### src/rtl/tx_word_scheduler.sv
// Purpose: round-robin share of the 16-bit symbol serializer between two word requesters, LSB first.
// Latency: word accepted at cycle N drives its first symbol over N+1..N+SYM_LEN; 16 (17) symbols per word.
// Backpressure: readyX only in IDLE; requests held through SEND/GAP simply wait. Option macro: TX_PARITY_EN.
module tx_word_scheduler #(
  parameter int SYM_LEN  = 256,
  parameter int PH_W     = 8,
  parameter int GAP_SYMS = 2
) (
  input  logic            clk_sys,
  input  logic            rst_n,
  input  logic            req0_valid,
  input  logic [15:0]     req0_data,
  output logic            req0_ready,
  input  logic            req1_valid,
  input  logic [15:0]     req1_data,
  output logic            req1_ready,
  output logic            tx_bit,
  output logic            tx_active,
  output logic            sym_strobe,
  output logic [PH_W-1:0] phase,
  output logic [4:0]      sign_cnt,
  output logic            grant_id,
  output logic            word_done
);

  typedef enum logic [1:0] {
    ST_IDLE = 2'd0,
    ST_SEND = 2'd1,
    ST_GAP  = 2'd2
  } state_t;

`ifdef TX_PARITY_EN
  // Symbol 16 carries the even parity of the word.
  localparam int CNT_W = 5;
  localparam logic [CNT_W-1:0] CNT_LAST = 5'd16;
`else
  localparam int CNT_W = 4;
  localparam logic [CNT_W-1:0] CNT_LAST = 4'd15;
`endif

  localparam logic [PH_W-1:0] PH_LAST  = PH_W'(SYM_LEN - 1);
  localparam logic [15:0]     GAP_LAST = 16'((GAP_SYMS > 0) ? (GAP_SYMS - 1) : 0);

  state_t            state_q, state_d;
  logic [PH_W-1:0]   phase_q, phase_d;
  logic [CNT_W-1:0]  cnt_q, cnt_d;
  logic [15:0]       gap_q, gap_d;
  logic [15:0]       word_q, word_d;
  logic              bit_q, bit_d;
  logic              grant_q, grant_d;
  logic              rr_q, rr_d;
  logic              phase_last;
  logic              idle_ok;

  // Bit carried by symbol idx of word w (parity symbol when enabled).
  function automatic logic sym_bit(input logic [15:0] w, input logic [CNT_W-1:0] idx);
`ifdef TX_PARITY_EN
    if (idx[4]) begin
      return ^w;
    end
    return w[idx[3:0]];
`else
    return w[idx];
`endif
  endfunction

  assign phase_last = (phase_q == PH_LAST);

  // Combinational ready: only in IDLE (and out of reset); rr pointer breaks ties.
  always_comb begin
    idle_ok    = (state_q == ST_IDLE) && rst_n;
    req0_ready = idle_ok && req0_valid && (!req1_valid || !rr_q);
    req1_ready = idle_ok && req1_valid && (!req0_valid || rr_q);
  end

  // Next-state logic: grant/latch in IDLE, symbol timing in SEND, idle symbols in GAP.
  always_comb begin
    state_d = state_q;
    phase_d = phase_q;
    cnt_d   = cnt_q;
    gap_d   = gap_q;
    word_d  = word_q;
    bit_d   = bit_q;
    grant_d = grant_q;
    rr_d    = rr_q;
    unique case (state_q)
      ST_IDLE: begin
        phase_d = '0;
        cnt_d   = '0;
        gap_d   = '0;
        bit_d   = 1'b0;
        if (req0_ready) begin
          word_d  = req0_data;
          bit_d   = req0_data[0];
          grant_d = 1'b0;
          rr_d    = 1'b1;
          state_d = ST_SEND;
        end else if (req1_ready) begin
          word_d  = req1_data;
          bit_d   = req1_data[0];
          grant_d = 1'b1;
          rr_d    = 1'b0;
          state_d = ST_SEND;
        end
      end
      ST_SEND: begin
        phase_d = phase_last ? '0 : phase_q + 1'b1;
        if (phase_last) begin
          if (cnt_q == CNT_LAST) begin
            cnt_d   = '0;
            bit_d   = 1'b0;
            gap_d   = '0;
            state_d = (GAP_SYMS > 0) ? ST_GAP : ST_IDLE;
          end else begin
            cnt_d = cnt_q + 1'b1;
            bit_d = sym_bit(word_q, cnt_q + 1'b1);
          end
        end
      end
      ST_GAP: begin
        phase_d = phase_last ? '0 : phase_q + 1'b1;
        bit_d   = 1'b0;
        cnt_d   = '0;
        if (phase_last) begin
          if (gap_q == GAP_LAST) begin
            state_d = ST_IDLE;
          end else begin
            gap_d = gap_q + 16'd1;
          end
        end
      end
      default: begin
        state_d = ST_IDLE;
        phase_d = '0;
        cnt_d   = '0;
        bit_d   = 1'b0;
      end
    endcase
  end

  // State register; reset aborts any word in flight.
  always_ff @(posedge clk_sys or negedge rst_n) begin
    if (!rst_n) begin
      state_q <= ST_IDLE;
      phase_q <= '0;
      cnt_q   <= '0;
      gap_q   <= '0;
      word_q  <= '0;
      bit_q   <= 1'b0;
      grant_q <= 1'b0;
      rr_q    <= 1'b0;
    end else begin
      state_q <= state_d;
      phase_q <= phase_d;
      cnt_q   <= cnt_d;
      gap_q   <= gap_d;
      word_q  <= word_d;
      bit_q   <= bit_d;
      grant_q <= grant_d;
      rr_q    <= rr_d;
    end
  end

  assign tx_bit     = bit_q;
  assign tx_active  = (state_q == ST_SEND);
  assign sym_strobe = tx_active && (phase_q == '0);
  assign word_done  = tx_active && phase_last && (cnt_q == CNT_LAST);
  assign phase      = phase_q;
  assign grant_id   = grant_q;
`ifdef TX_PARITY_EN
  assign sign_cnt   = cnt_q;
`else
  assign sign_cnt   = {1'b0, cnt_q};
`endif

endmodule

### config.mk
export PLATFORM = asap7
export DESIGN_NAME = tx_word_scheduler
export DESIGN_NICKNAME = d
export VERILOG_FILES = /design/src/rtl/tx_word_scheduler.sv
export SDC_FILE = /design/constraint.sdc
export NUM_CORES = 1
export LEC_CHECK = 0
export ABC_AREA = 1
export BUFFER_PORTS_ARGS = -buffer_cell BUFx2_ASAP7_75t_R
export CAP_MARGIN = 20
export CORE_ASPECT_RATIO = 0.8
export CORE_MARGIN = 1
export CORE_UTILIZATION = 57
export CORNER = TC
export CTS_BUF_LIST = BUFx4_ASAP7_75t_R BUFx8_ASAP7_75t_R
export DETAILED_ROUTE_END_ITERATION = 6
export GPL_ROUTABILITY_DRIVEN = 1
export HOLD_SLACK_MARGIN = 2.0
export PLACE_DENSITY = 0.87
export SYNTH_ARGS = -nofsm -noshare
export SYNTH_HDL_FRONTEND = slang
export SYNTH_SLANG_ARGS = --single-unit
### constraint.sdc
# times in ps, capacitances in fF
create_clock -name clk_sys -period 344 [get_ports clk_sys]
set_input_delay 34.4 -clock clk_sys [delete_from_list [all_inputs] [get_ports clk_sys]]
set_output_delay 34.4 -clock clk_sys [all_outputs]
set_load 5 [all_outputs]
==> out/results.tsv, run 1 <==
metric	value	unit
synth_area	50.5	um2
slew_violations	0	
rsz0062_at_grt	false	
leakagePower	49.5	nW
nFillCells	432	
synth_area_leaders	DFFASRHQNx1, OAI21x1, AOI21x1	
path_clk_slew	29	ps
hold_viol	0	
cp.arrival	297	ps
synth.distinct_cells	36	
rows	30	
postLayoutCellArea	59.1	um2
synth.avg_cell_area	0.131	um2
finalSetupViolCount	0	
grt_start_max_net_pins	50	
die-area	131	um2
cpLargestDelayFamily	simple AND/OR/NAND/NOR gates	
fin_skew	4.12	ps
period_share	96.3	%
ir_worst_vdd	1840	uV
io_buffer_count	54	
cp_max_fo	5	
area_growth	16.9	%
yosys.area.top_type	DFFASRHQNx1	
grt_first_pass_wirelength	1610	um
yosys_warnings	1	
firstDrtPassIters	3	
r2r_start	phase[4]$_DFF_PN0_	
dpl.hpwl	763	um
gr-total-overflow	0	
min_to	word_q[2]$_DFFE_PN0P_	
pin_count	56	
clock_sinks	49	
coreArea	84.9	um2
die_h	10.4	um
cp.buffers_inverters	1	
required	310	ps
die_w	12.5	um
antenna_cells	0	
start_util	59.6	%
tightest_slew	149	ps
fmax	3020	MHz
drc	0	
drive_above_1_share	24.8	%
period_needed	331	ps
worstPathCellList	NOR2x2 > NAND2x2 > NOR2x1 > AND3x2 > AND3x1 > BUFx2	
reg2reg_depth	9	
ant_nets	0	
regToRegSetupSlack	33	ps
min_from	req1_data[2]	
vias_per_cell	6.60	
tritoncts	built	
status	complete, no violations	
cts-root-buf	BUFx4	
setup_tns	0	ps
ys_seq_area_share	36.8	%
vias	3703	
whs_path_depth	4	
placed_cell_area	57.5	um2
start_kind	register	
maxSlewHeadroom	53.5	%
crit_path_top_delay_cell	DFFASRHQNx1	
cts_max_level	2	
wire_per_inst	1.73	um
finalWirelength	971	um
grt_pass1_vias	3481	
nets	536	
numCtsBuffers	5	
routabilityCongestion	0.574	
cpPeakStageDelay	78	ps
drt_iter0_markers	36	
synth_top_area_share	36.8	%
syn_inst	387	
cp-end-kind	primary output	
r2r-end	gap_q[5]$_DFFE_PN0P_	
insertion_delay	59	ps
grt_usage	9.46	%
synth_seq_cells	49	
hp-class	input port to register	
max-clock-path-buffers	2	
power_density	3600	mW/mm2
path_class	register to primary output	
cap_violations	0	
where the power goes:
part           switching, W  internal (W)  total [W]
sequential                0      0.000105   0.000105
clock             0.0000582     0.0000310  0.0000893
combinational     0.0000110    0.00000709  0.0000182
worst max path at each step:
stage          cells past startpoint              startpoint  slack [ps]                     to
2_1_floorplan                      8  state_q[0]$_DFFE_PN0P_          61  gap_q[15]$_DFFE_PN0P_
3_3_place_gp                       9      phase[4]$_DFF_PN0_          51   gap_q[5]$_DFFE_PN0P_
3_5_place_dp                       9      phase[4]$_DFF_PN0_          44   gap_q[5]$_DFFE_PN0P_
4_1_cts                            6      phase[1]$_DFF_PN0_           7              word_done
5_1_grt                            6      phase[1]$_DFF_PN0_         0.9              word_done
6_report                           6      phase[1]$_DFF_PN0_          13              word_done
synth_stat cells, drive strengths merged:
| cell | number |
|---|---|
| BUF | 14 |
| NOR2 | 41 |
| NAND3 | 3 |
| OR4 | 2 |
| OA21 | 3 |
| AOI21 | 33 |
| AO221 | 1 |
| AND3 | 11 |
| AND4 | 2 |
| AND2 | 16 |
| OR3 | 8 |
| DFFASRHQN | 49 |
| OAI21 | 51 |
| TIELO | 1 |
| AO22 | 8 |
| AO32 | 1 |
| OR2 | 2 |
| OAI22 | 1 |
| OA211 | 1 |
| XOR2 | 5 |
| INV | 57 |
| AO21 | 30 |
| NAND2 | 43 |
| NOR3 | 2 |
| AND5 | 1 |
| TIEHI | 1 |
per-stage QoR:
step	setup slack (ps)	instances	util [%]	hold WS (ps)	total power (W)
2_1_floorplan	60.7	435	-	13.2	0.000114
3_3_place_gp	50.7	542	67.7	58.5	0.000125
3_5_place_dp	43.9	542	67.7	59.4	0.000125
4_1_cts	7.19	561	69.6	6.91	0.000213
5_1_grt	0.926	561	69.6	6.24	0.000218
6_report	12.8	561	69.6	6.90	0.000213
state kept, by name (all words and copies together), names as in the netlist:
signal,count
cnt_q,4
gap_q,16
grant_id,1
phase,8
rr_q,1
state_q,2
tx_bit,1
word_q,16
cell type report:
type                    instances  area [um2]  share of cell area (%)
multi-input cells             265        27.6                    46.7
tie cells                      50        2.19                    3.70
clock inverters                 3       0.262                   0.444
flip-flops and latches         49        18.6                    31.4
clock buffers                   5       0.510                   0.864
inverters                      57        2.74                    4.64
repair buffers                 72        5.48                    9.28
well taps                      60        1.75                    2.96
repair_timing:
| item | CTS | global route |
|---|---|---|
| endpoints found under the hold margin | 10 | 0 |
| hold buffers | 10 | 0 |
| endpoints found under the setup margin | 1 | 1 |
| resized for setup | 0 | 1 |
| setup buffers | 1 | 0 |
cells by family after synthesis:
kind of cell | Yosys count | share of synthesized area [%]
simple gates | 131 | 24.6
buf+inv | 71 | 8.54
flops | 49 | 36.8
xor+xnor | 5 | 1.59
compound gates | 129 | 28.3
other cells | 2 | 0.173
worst min-delay path, delay by kind of cell:
family	cells	cell delay (ps)
compound gates	3	36
buf+inv	1	15
cell usage in the layout, fill, tap and decap left out, types with 5 or more instances in the layout:
master,n
DFFASRHQNx1,49
OAI21x1,51
NAND2x2,5
TIEHIx1,49
NOR2x1,39
BUFx3,6
AO22x1,8
AOI21x1,33
AO21x1,29
INVx1,49
BUFx2,64
AND2x2,14
XOR2x2,5
OR3x1,8
NAND2x1,38
AND3x1,10
BUFx4,5
metal layers:
layer	wire length, um	share of wire, %	global-route usage, %
M2	355	37	23.2
M3	458	47	17.8
M4	113	12	2.88
M5	43	4.4	2.72
M6	0	0	0
M7	0	0	0
No activity file was read; power rests on OpenSTA's default activity.
==> run 2: changes to the inputs <==
CELL_PAD_IN_SITES_DETAIL_PLACEMENT = 0   (was not set)
CELL_PAD_IN_SITES_GLOBAL_PLACEMENT = 2   (was not set)
CORE_MARGIN = not set   (was 1)
CORE_UTILIZATION = 39   (was 57)
PLACE_DENSITY = 0.9   (was 0.87)
==> out/results.tsv, run 2 (same netlist as run 1, synthesis figures left out) <==
metric	value	unit	change
finalSetupViolCount	0		unchanged
nets	543		was 536
start_kind	register		unchanged
gr-total-overflow	0		unchanged
wl_m3	468	um	was 458 um
worstPathCellList	NOR2x1 > NAND2x1 > NOR2x1 > AND3x2 > AND3x1 > BUFx2		was NOR2x2 > NAND2x2 > NOR2x1 > AND3x2 > AND3x1 > BUFx2
numCtsBuffers	5		unchanged
period_needed	326	ps	was 331 ps
period_share	94.8	%	was 96.3%
crit_path_top_delay_cell	DFFASRHQNx1		unchanged
regToRegSetupSlack	36	ps	was 33 ps
slew_violations	0		unchanged
nFillCells	697		was 432
coreArea	127	um2	was 84.9 um2
leakagePower	50.6	nW	was 49.5 nW
mostFrequentLayoutCells	BUFx2, OAI21x1, INVx1, DFFASRHQNx1, TIEHIx1		unchanged
grt_usage	7.24	%	was 9.46%
antenna_cells	0		unchanged
setup_tns	0	ps	unchanged
cp_max_fo	5		unchanged
die_w	14.7	um	was 12.5 um
fmax	3060	MHz	was 3020 MHz
grt_first_pass_wirelength	1670	um	was 1610 um
status	complete, no violations		unchanged
vias	3795		was 3703
rsz0062_at_grt	false		unchanged
cpPeakStageDelay	82	ps	was 78 ps
maxSlewHeadroom	52.3	%	was 53.5%
route.layer.m2.wl	435	um	was 355 um
io_buffer_count	54		unchanged
multi_input_area	27.6	um2	unchanged
drive_above_1_share	25.8	%	was 24.8%
drc	0		unchanged
final_cells	582		was 561
dr_wl_m4	78	um	was 113 um
grt_start_max_net_pins	50		unchanged
ir_worst_vdd	1510	uV	was 1840 uV
firstDrtPassIters	2		was 3
whs	5.34	ps	was 6.90 ps
cp-end-kind	primary output		unchanged
grt_pass1_vias	3624		was 3481
routabilityCongestion	0.534		was 0.574
cap_violations	0		unchanged
ant_nets	0		unchanged
cts_max_level	2		unchanged
die_h	12.2	um	was 10.4 um
max-clock-path-buffers	2		unchanged
tightest_slew	153	ps	was 149 ps
worst_path_most_repeated_cell	NOR2x1		
die-area	179	um2	was 131 um2
pin_count	56		unchanged
placed_cells	558		was 542
tritoncts	built		unchanged
vias_per_cell	6.52		was 6.60
path_class	register to primary output		unchanged
path_clk_slew	30	ps	was 29 ps
power_density	3530	mW/mm2	was 3600 mW/mm2
fin_skew	4.41	ps	was 4.12 ps
hold_viol	0		unchanged
final_common_cell	BUFx2		unchanged
wire_per_inst	1.75	um	was 1.73 um
rows	37		was 30
required	310	ps	about the same
drt_iter0_markers	101		was 36
finalWirelength	1020	um	was 971 um
start_util	39.9	%	was 59.6%
cp.arrival	292	ps	was 297 ps
cts-root-buf	BUFx4		unchanged
clock_sinks	49		unchanged
dpl.hpwl	774	um	was 763 um
area_growth	18.8	%	was 16.9%
regArea	18.6	um2	unchanged
insertion_delay	61	ps	was 59 ps
hp-class	input port to register		unchanged
run 2: final cells by class:
| type | count | area share [%] |
|---|---|---|
| repair buffers | 79 | 10.1 |
| flip-flops and latches | 49 | 31.0 |
| clock buffers | 5 | 0.850 |
| multi-input cells | 265 | 45.9 |
| inverters | 57 | 4.57 |
| clock inverters | 3 | 0.340 |
| well taps | 74 | 3.60 |
| tie cells | 50 | 3.64 |
run 2: worst paths after layout:
check                                        from                     end  cells past startpoint
min in group asynchronous                   rst_n    gap_q[1]$_DFFE_PN0P_                      2
setup / recovery               phase[4]$_DFF_PN0_               word_done                      6
setup reg to reg               phase[4]$_DFF_PN0_    gap_q[9]$_DFFE_PN0P_                      8
hold / removal                      req1_data[10]  word_q[10]$_DFFE_PN0P_                      4
hold reg to reg            word_q[14]$_DFFE_PN0P_  word_q[14]$_DFFE_PN0P_                      1
max in group asynchronous                   rst_n        rr_q$_DFFE_PN0P_                      2
run 2: report_power, final:
group	switching [W]	total [W]	leakage (nW)	internal, W
registers	0	0.000105	7.83	0.000105
logic	0.0000112	0.0000185	42.0	0.00000724
clock network	0.0000585	0.0000882	0.801	0.0000297
total	0.0000697	0.000212	50.6	0.000142
run 2: critical path, delay by kind of cell, from the launching register on:
family | cells | cell delay [ps]
buffers and inverters | 1 | 29
AND/OR/NAND/NOR | 5 | 120
flip-flops | 1 | 82
run 2: stage by stage:
stage | setup slack (ps) | total power [W] | instance area (um2) | utilization, %
3_5_place_dp | 37.9 | 0.000125 | 58.1 | 45.8
3_3_place_gp | 42.5 | 0.000125 | 58.1 | 45.8
4_1_cts | 8.61 | 0.000213 | 59.6 | 47.0
2_1_floorplan | 60.7 | 0.000114 | 52.6 | -
5_1_grt | 2.45 | 0.000221 | 60.0 | 47.3
6_report | 17.7 | 0.000212 | 60.0 | 47.3
run 2: layer usage:
layer  vias to the layer above  part of all wire (%)  track usage, %
M4                          45                   7.6            2.72
M6                           0                     0               0
M3                         163                    46            13.4
M2                        2132                    43            17.4
M1                        1455                     -               -
M5                           0                   3.6            2.31
M7                           -                     0               0
run 2: repair_timing:
action,in CTS,in global routing
setup buffers,1,3
gates cloned,0,0
setup endpoints to repair,1,2
hold buffers,10,2
resized for setup,0,1
endpoints found under the hold margin,10,1
==> run 3: changes to the inputs <==
CELL_PAD_IN_SITES_DETAIL_PLACEMENT = 1   (was 0)
SLEW_MARGIN = 20   (was not set)
==> out/results.tsv, run 3 (same netlist as run 1, synthesis figures left out) <==
metric	value	unit	change
die-area	179	um2	unchanged
placed_cells	558		unchanged
seqPwrFrac	46.7	%	was 49.6%
mostFrequentLayoutCells	BUFx2, OAI21x1, INVx1, DFFASRHQNx1, TIEHIx1		unchanged
vias	3701		was 3795
period_share	95.4	%	was 94.8%
leakagePower	50.7	nW	was 50.6 nW
cts-root-buf	BUFx4		unchanged
start_kind	register		unchanged
start_util	39.9	%	unchanged
coreArea	127	um2	unchanged
p_clk_share	45.1	%	was 41.6%
nets	541		was 543
crit_path_top_delay_cell	DFFASRHQNx1		unchanged
ir_worst_vdd	1730	uV	was 1510 uV
swShare	29.5	%	was 32.9%
routabilityCongestion	0.534		unchanged
p_int	0.000159	W	was 0.000142 W
power_density	3750	mW/mm2	was 3530 mW/mm2
ant_nets	0		unchanged
cts_resized	0		unchanged
drive_above_1_share	25.3	%	was 25.8%
cap_violations	0		unchanged
grt_first_pass_wirelength	1760	um	was 1670 um
power	0.000225	W	was 0.000212 W
worstPathCellList	NOR2x2 > NAND2x2 > NOR2x1 > AND3x1 > AND3x1 > BUFx2		was NOR2x1 > NAND2x1 > NOR2x1 > AND3x2 > AND3x1 > BUFx2
setup_tns	0	ps	unchanged
io_buffer_count	54		unchanged
cp-end-kind	primary output		unchanged
rows	37		unchanged
drc	0		unchanged
tritoncts	built		unchanged
placed_cell_area	58.1	um2	unchanged
cp_max_fo	5		unchanged
slew_violations	0		unchanged
path_class	register to primary output		unchanged
grt_usage	7.65	%	was 7.24%
final_cells	580		was 582
cp.arrival	294	ps	was 292 ps
period_needed	328	ps	was 326 ps
worst_path_most_repeated_cell	AND3x1		was NOR2x1
r2r_start	state_q[1]$_DFFE_PN0P_		was phase[4]$_DFF_PN0_
vias_per_cell	6.38		was 6.52
wire_per_inst	1.83	um	was 1.75 um
dpl.hpwl	836	um	was 774 um
hold_viol	0		unchanged
fmax	3050	MHz	was 3060 MHz
rsz0062_at_grt	false		unchanged
cp.buffers_inverters	1		unchanged
die_w	14.7	um	unchanged
pre_cts_slack	37.7	ps	was 37.9 ps
hp-class	input port to register		unchanged
dr_wl_m4	69	um	was 78 um
pin_count	56		unchanged
route.layer.m2.wl	457	um	was 435 um
crit_start	phase[1]$_DFF_PN0_		was phase[4]$_DFF_PN0_
cts_max_level	2		unchanged
cpPeakStageDelay	76	ps	was 82 ps
insertion_delay	60	ps	was 61 ps
finalWirelength	1060	um	was 1020 um
max-clock-path-buffers	2		unchanged
p_switching	0.0000664	W	was 0.0000697 W
fin_skew	4.25	ps	was 4.41 ps
combPwrFrac	8.2	%	was 8.7%
antenna_cells	0		unchanged
fin_ws	16.0	ps	was 17.7 ps
min_from	req0_data[15]		was req1_data[10]
clock_sinks	49		unchanged
firstDrtPassIters	3		was 2
finalSetupViolCount	0		unchanged
area_growth	18.8	%	about the same
path_clk_slew	27	ps	was 30 ps
maxSlewHeadroom	52.6	%	was 52.3%
die_h	12.2	um	unchanged
wl_m3	495	um	was 468 um
drt_iter0_markers	61		was 101
status	complete, no violations		unchanged
final_common_cell	BUFx2		unchanged
grt_pass1_vias	3754		was 3624
required	310	ps	about the same
gr-total-overflow	0		unchanged
grt_start_max_net_pins	50		unchanged
postLayoutCellArea	60.1	um2	was 60.0 um2
cpLargestDelayFamily	simple AND/OR/NAND/NOR gates		unchanged
tightest_slew	152	ps	was 153 ps
numCtsBuffers	5		unchanged
run 3: changes by cell type in the layout (fill, tap and decap cells not counted):
cell    delta
AND3x2     -1
INVx3      -2
BUFx2      -2
BUFx8      +2
AND3x1     +1
run 3: power by group through the flow:
stage               Clock [W]  Combinational [W]  Sequential, W
finish               0.000102          0.0000184       0.000105
CTS                  0.000104          0.0000183       0.000105
floorplan                   0         0.00000525       0.000109
detailed placement          0          0.0000164       0.000109
global route         0.000109          0.0000198       0.000105
global placement            0          0.0000162       0.000109
run 3: cell type report:
cell class                 count  area (um2)
tie                           50        2.19
fill                         895        66.7
timing repair buffer          77        5.92
sequential                    49        18.6
multi-input combinational    265        27.6
tap                           74        2.16
clock inverter                 1      0.0583
clock buffer                   7       0.860
inverter                      57        2.74
run 3: what timing repair did:
item | in CTS | in global routing
setup endpoints to repair | 1 | 2
hold buffers | 10 | 0
endpoints found under the hold margin | 10 | 0
setup buffers | 1 | 3
run 3: path summary, 6_finish.rpt:
path	slack, ps	endpoint	cells after the start
hold / removal	7	word_q[15]$_DFFE_PN0P_	3
max in group asynchronous	291	word_q[3]$_DFFE_PN0P_	2
setup / recovery	16	word_done	6
setup reg to reg	35	gap_q[10]$_DFFE_PN0P_	7
min in group asynchronous	19	phase[0]$_DFF_PN0_	2
hold reg to reg	57	word_q[14]$_DFFE_PN0P_	1
run 3: stage by stage:
step                      hold WS, ps  utilization (%)
after floorplan                  13.2                -
after CTS                        4.90             47.2
after detailed placement         58.5             45.8
final                            7.25             47.4
after global routing             3.98             47.4
after global placement           57.8             45.8
run 3: layer usage:
metal | part of all wire, % | track usage (%) | up-vias
M2 | 43 | 18.5 | 2058
M1 | - | - | 1451
M3 | 47 | 14.6 | 147
M7 | 0 | 0 | -
M5 | 3.8 | 2.43 | 0
M6 | 0 | 0 | 0
M4 | 6.5 | 2.12 | 45
run 3: worst register-to-register path: stages (launching register included):
cell,delay [ps]
DFFASRHQNx1,89
BUFx3,34
NOR2x1,18
INVx3,19
OAI21x1,51
BUFx3,50
OAI21x1,19
OAI21x1,10
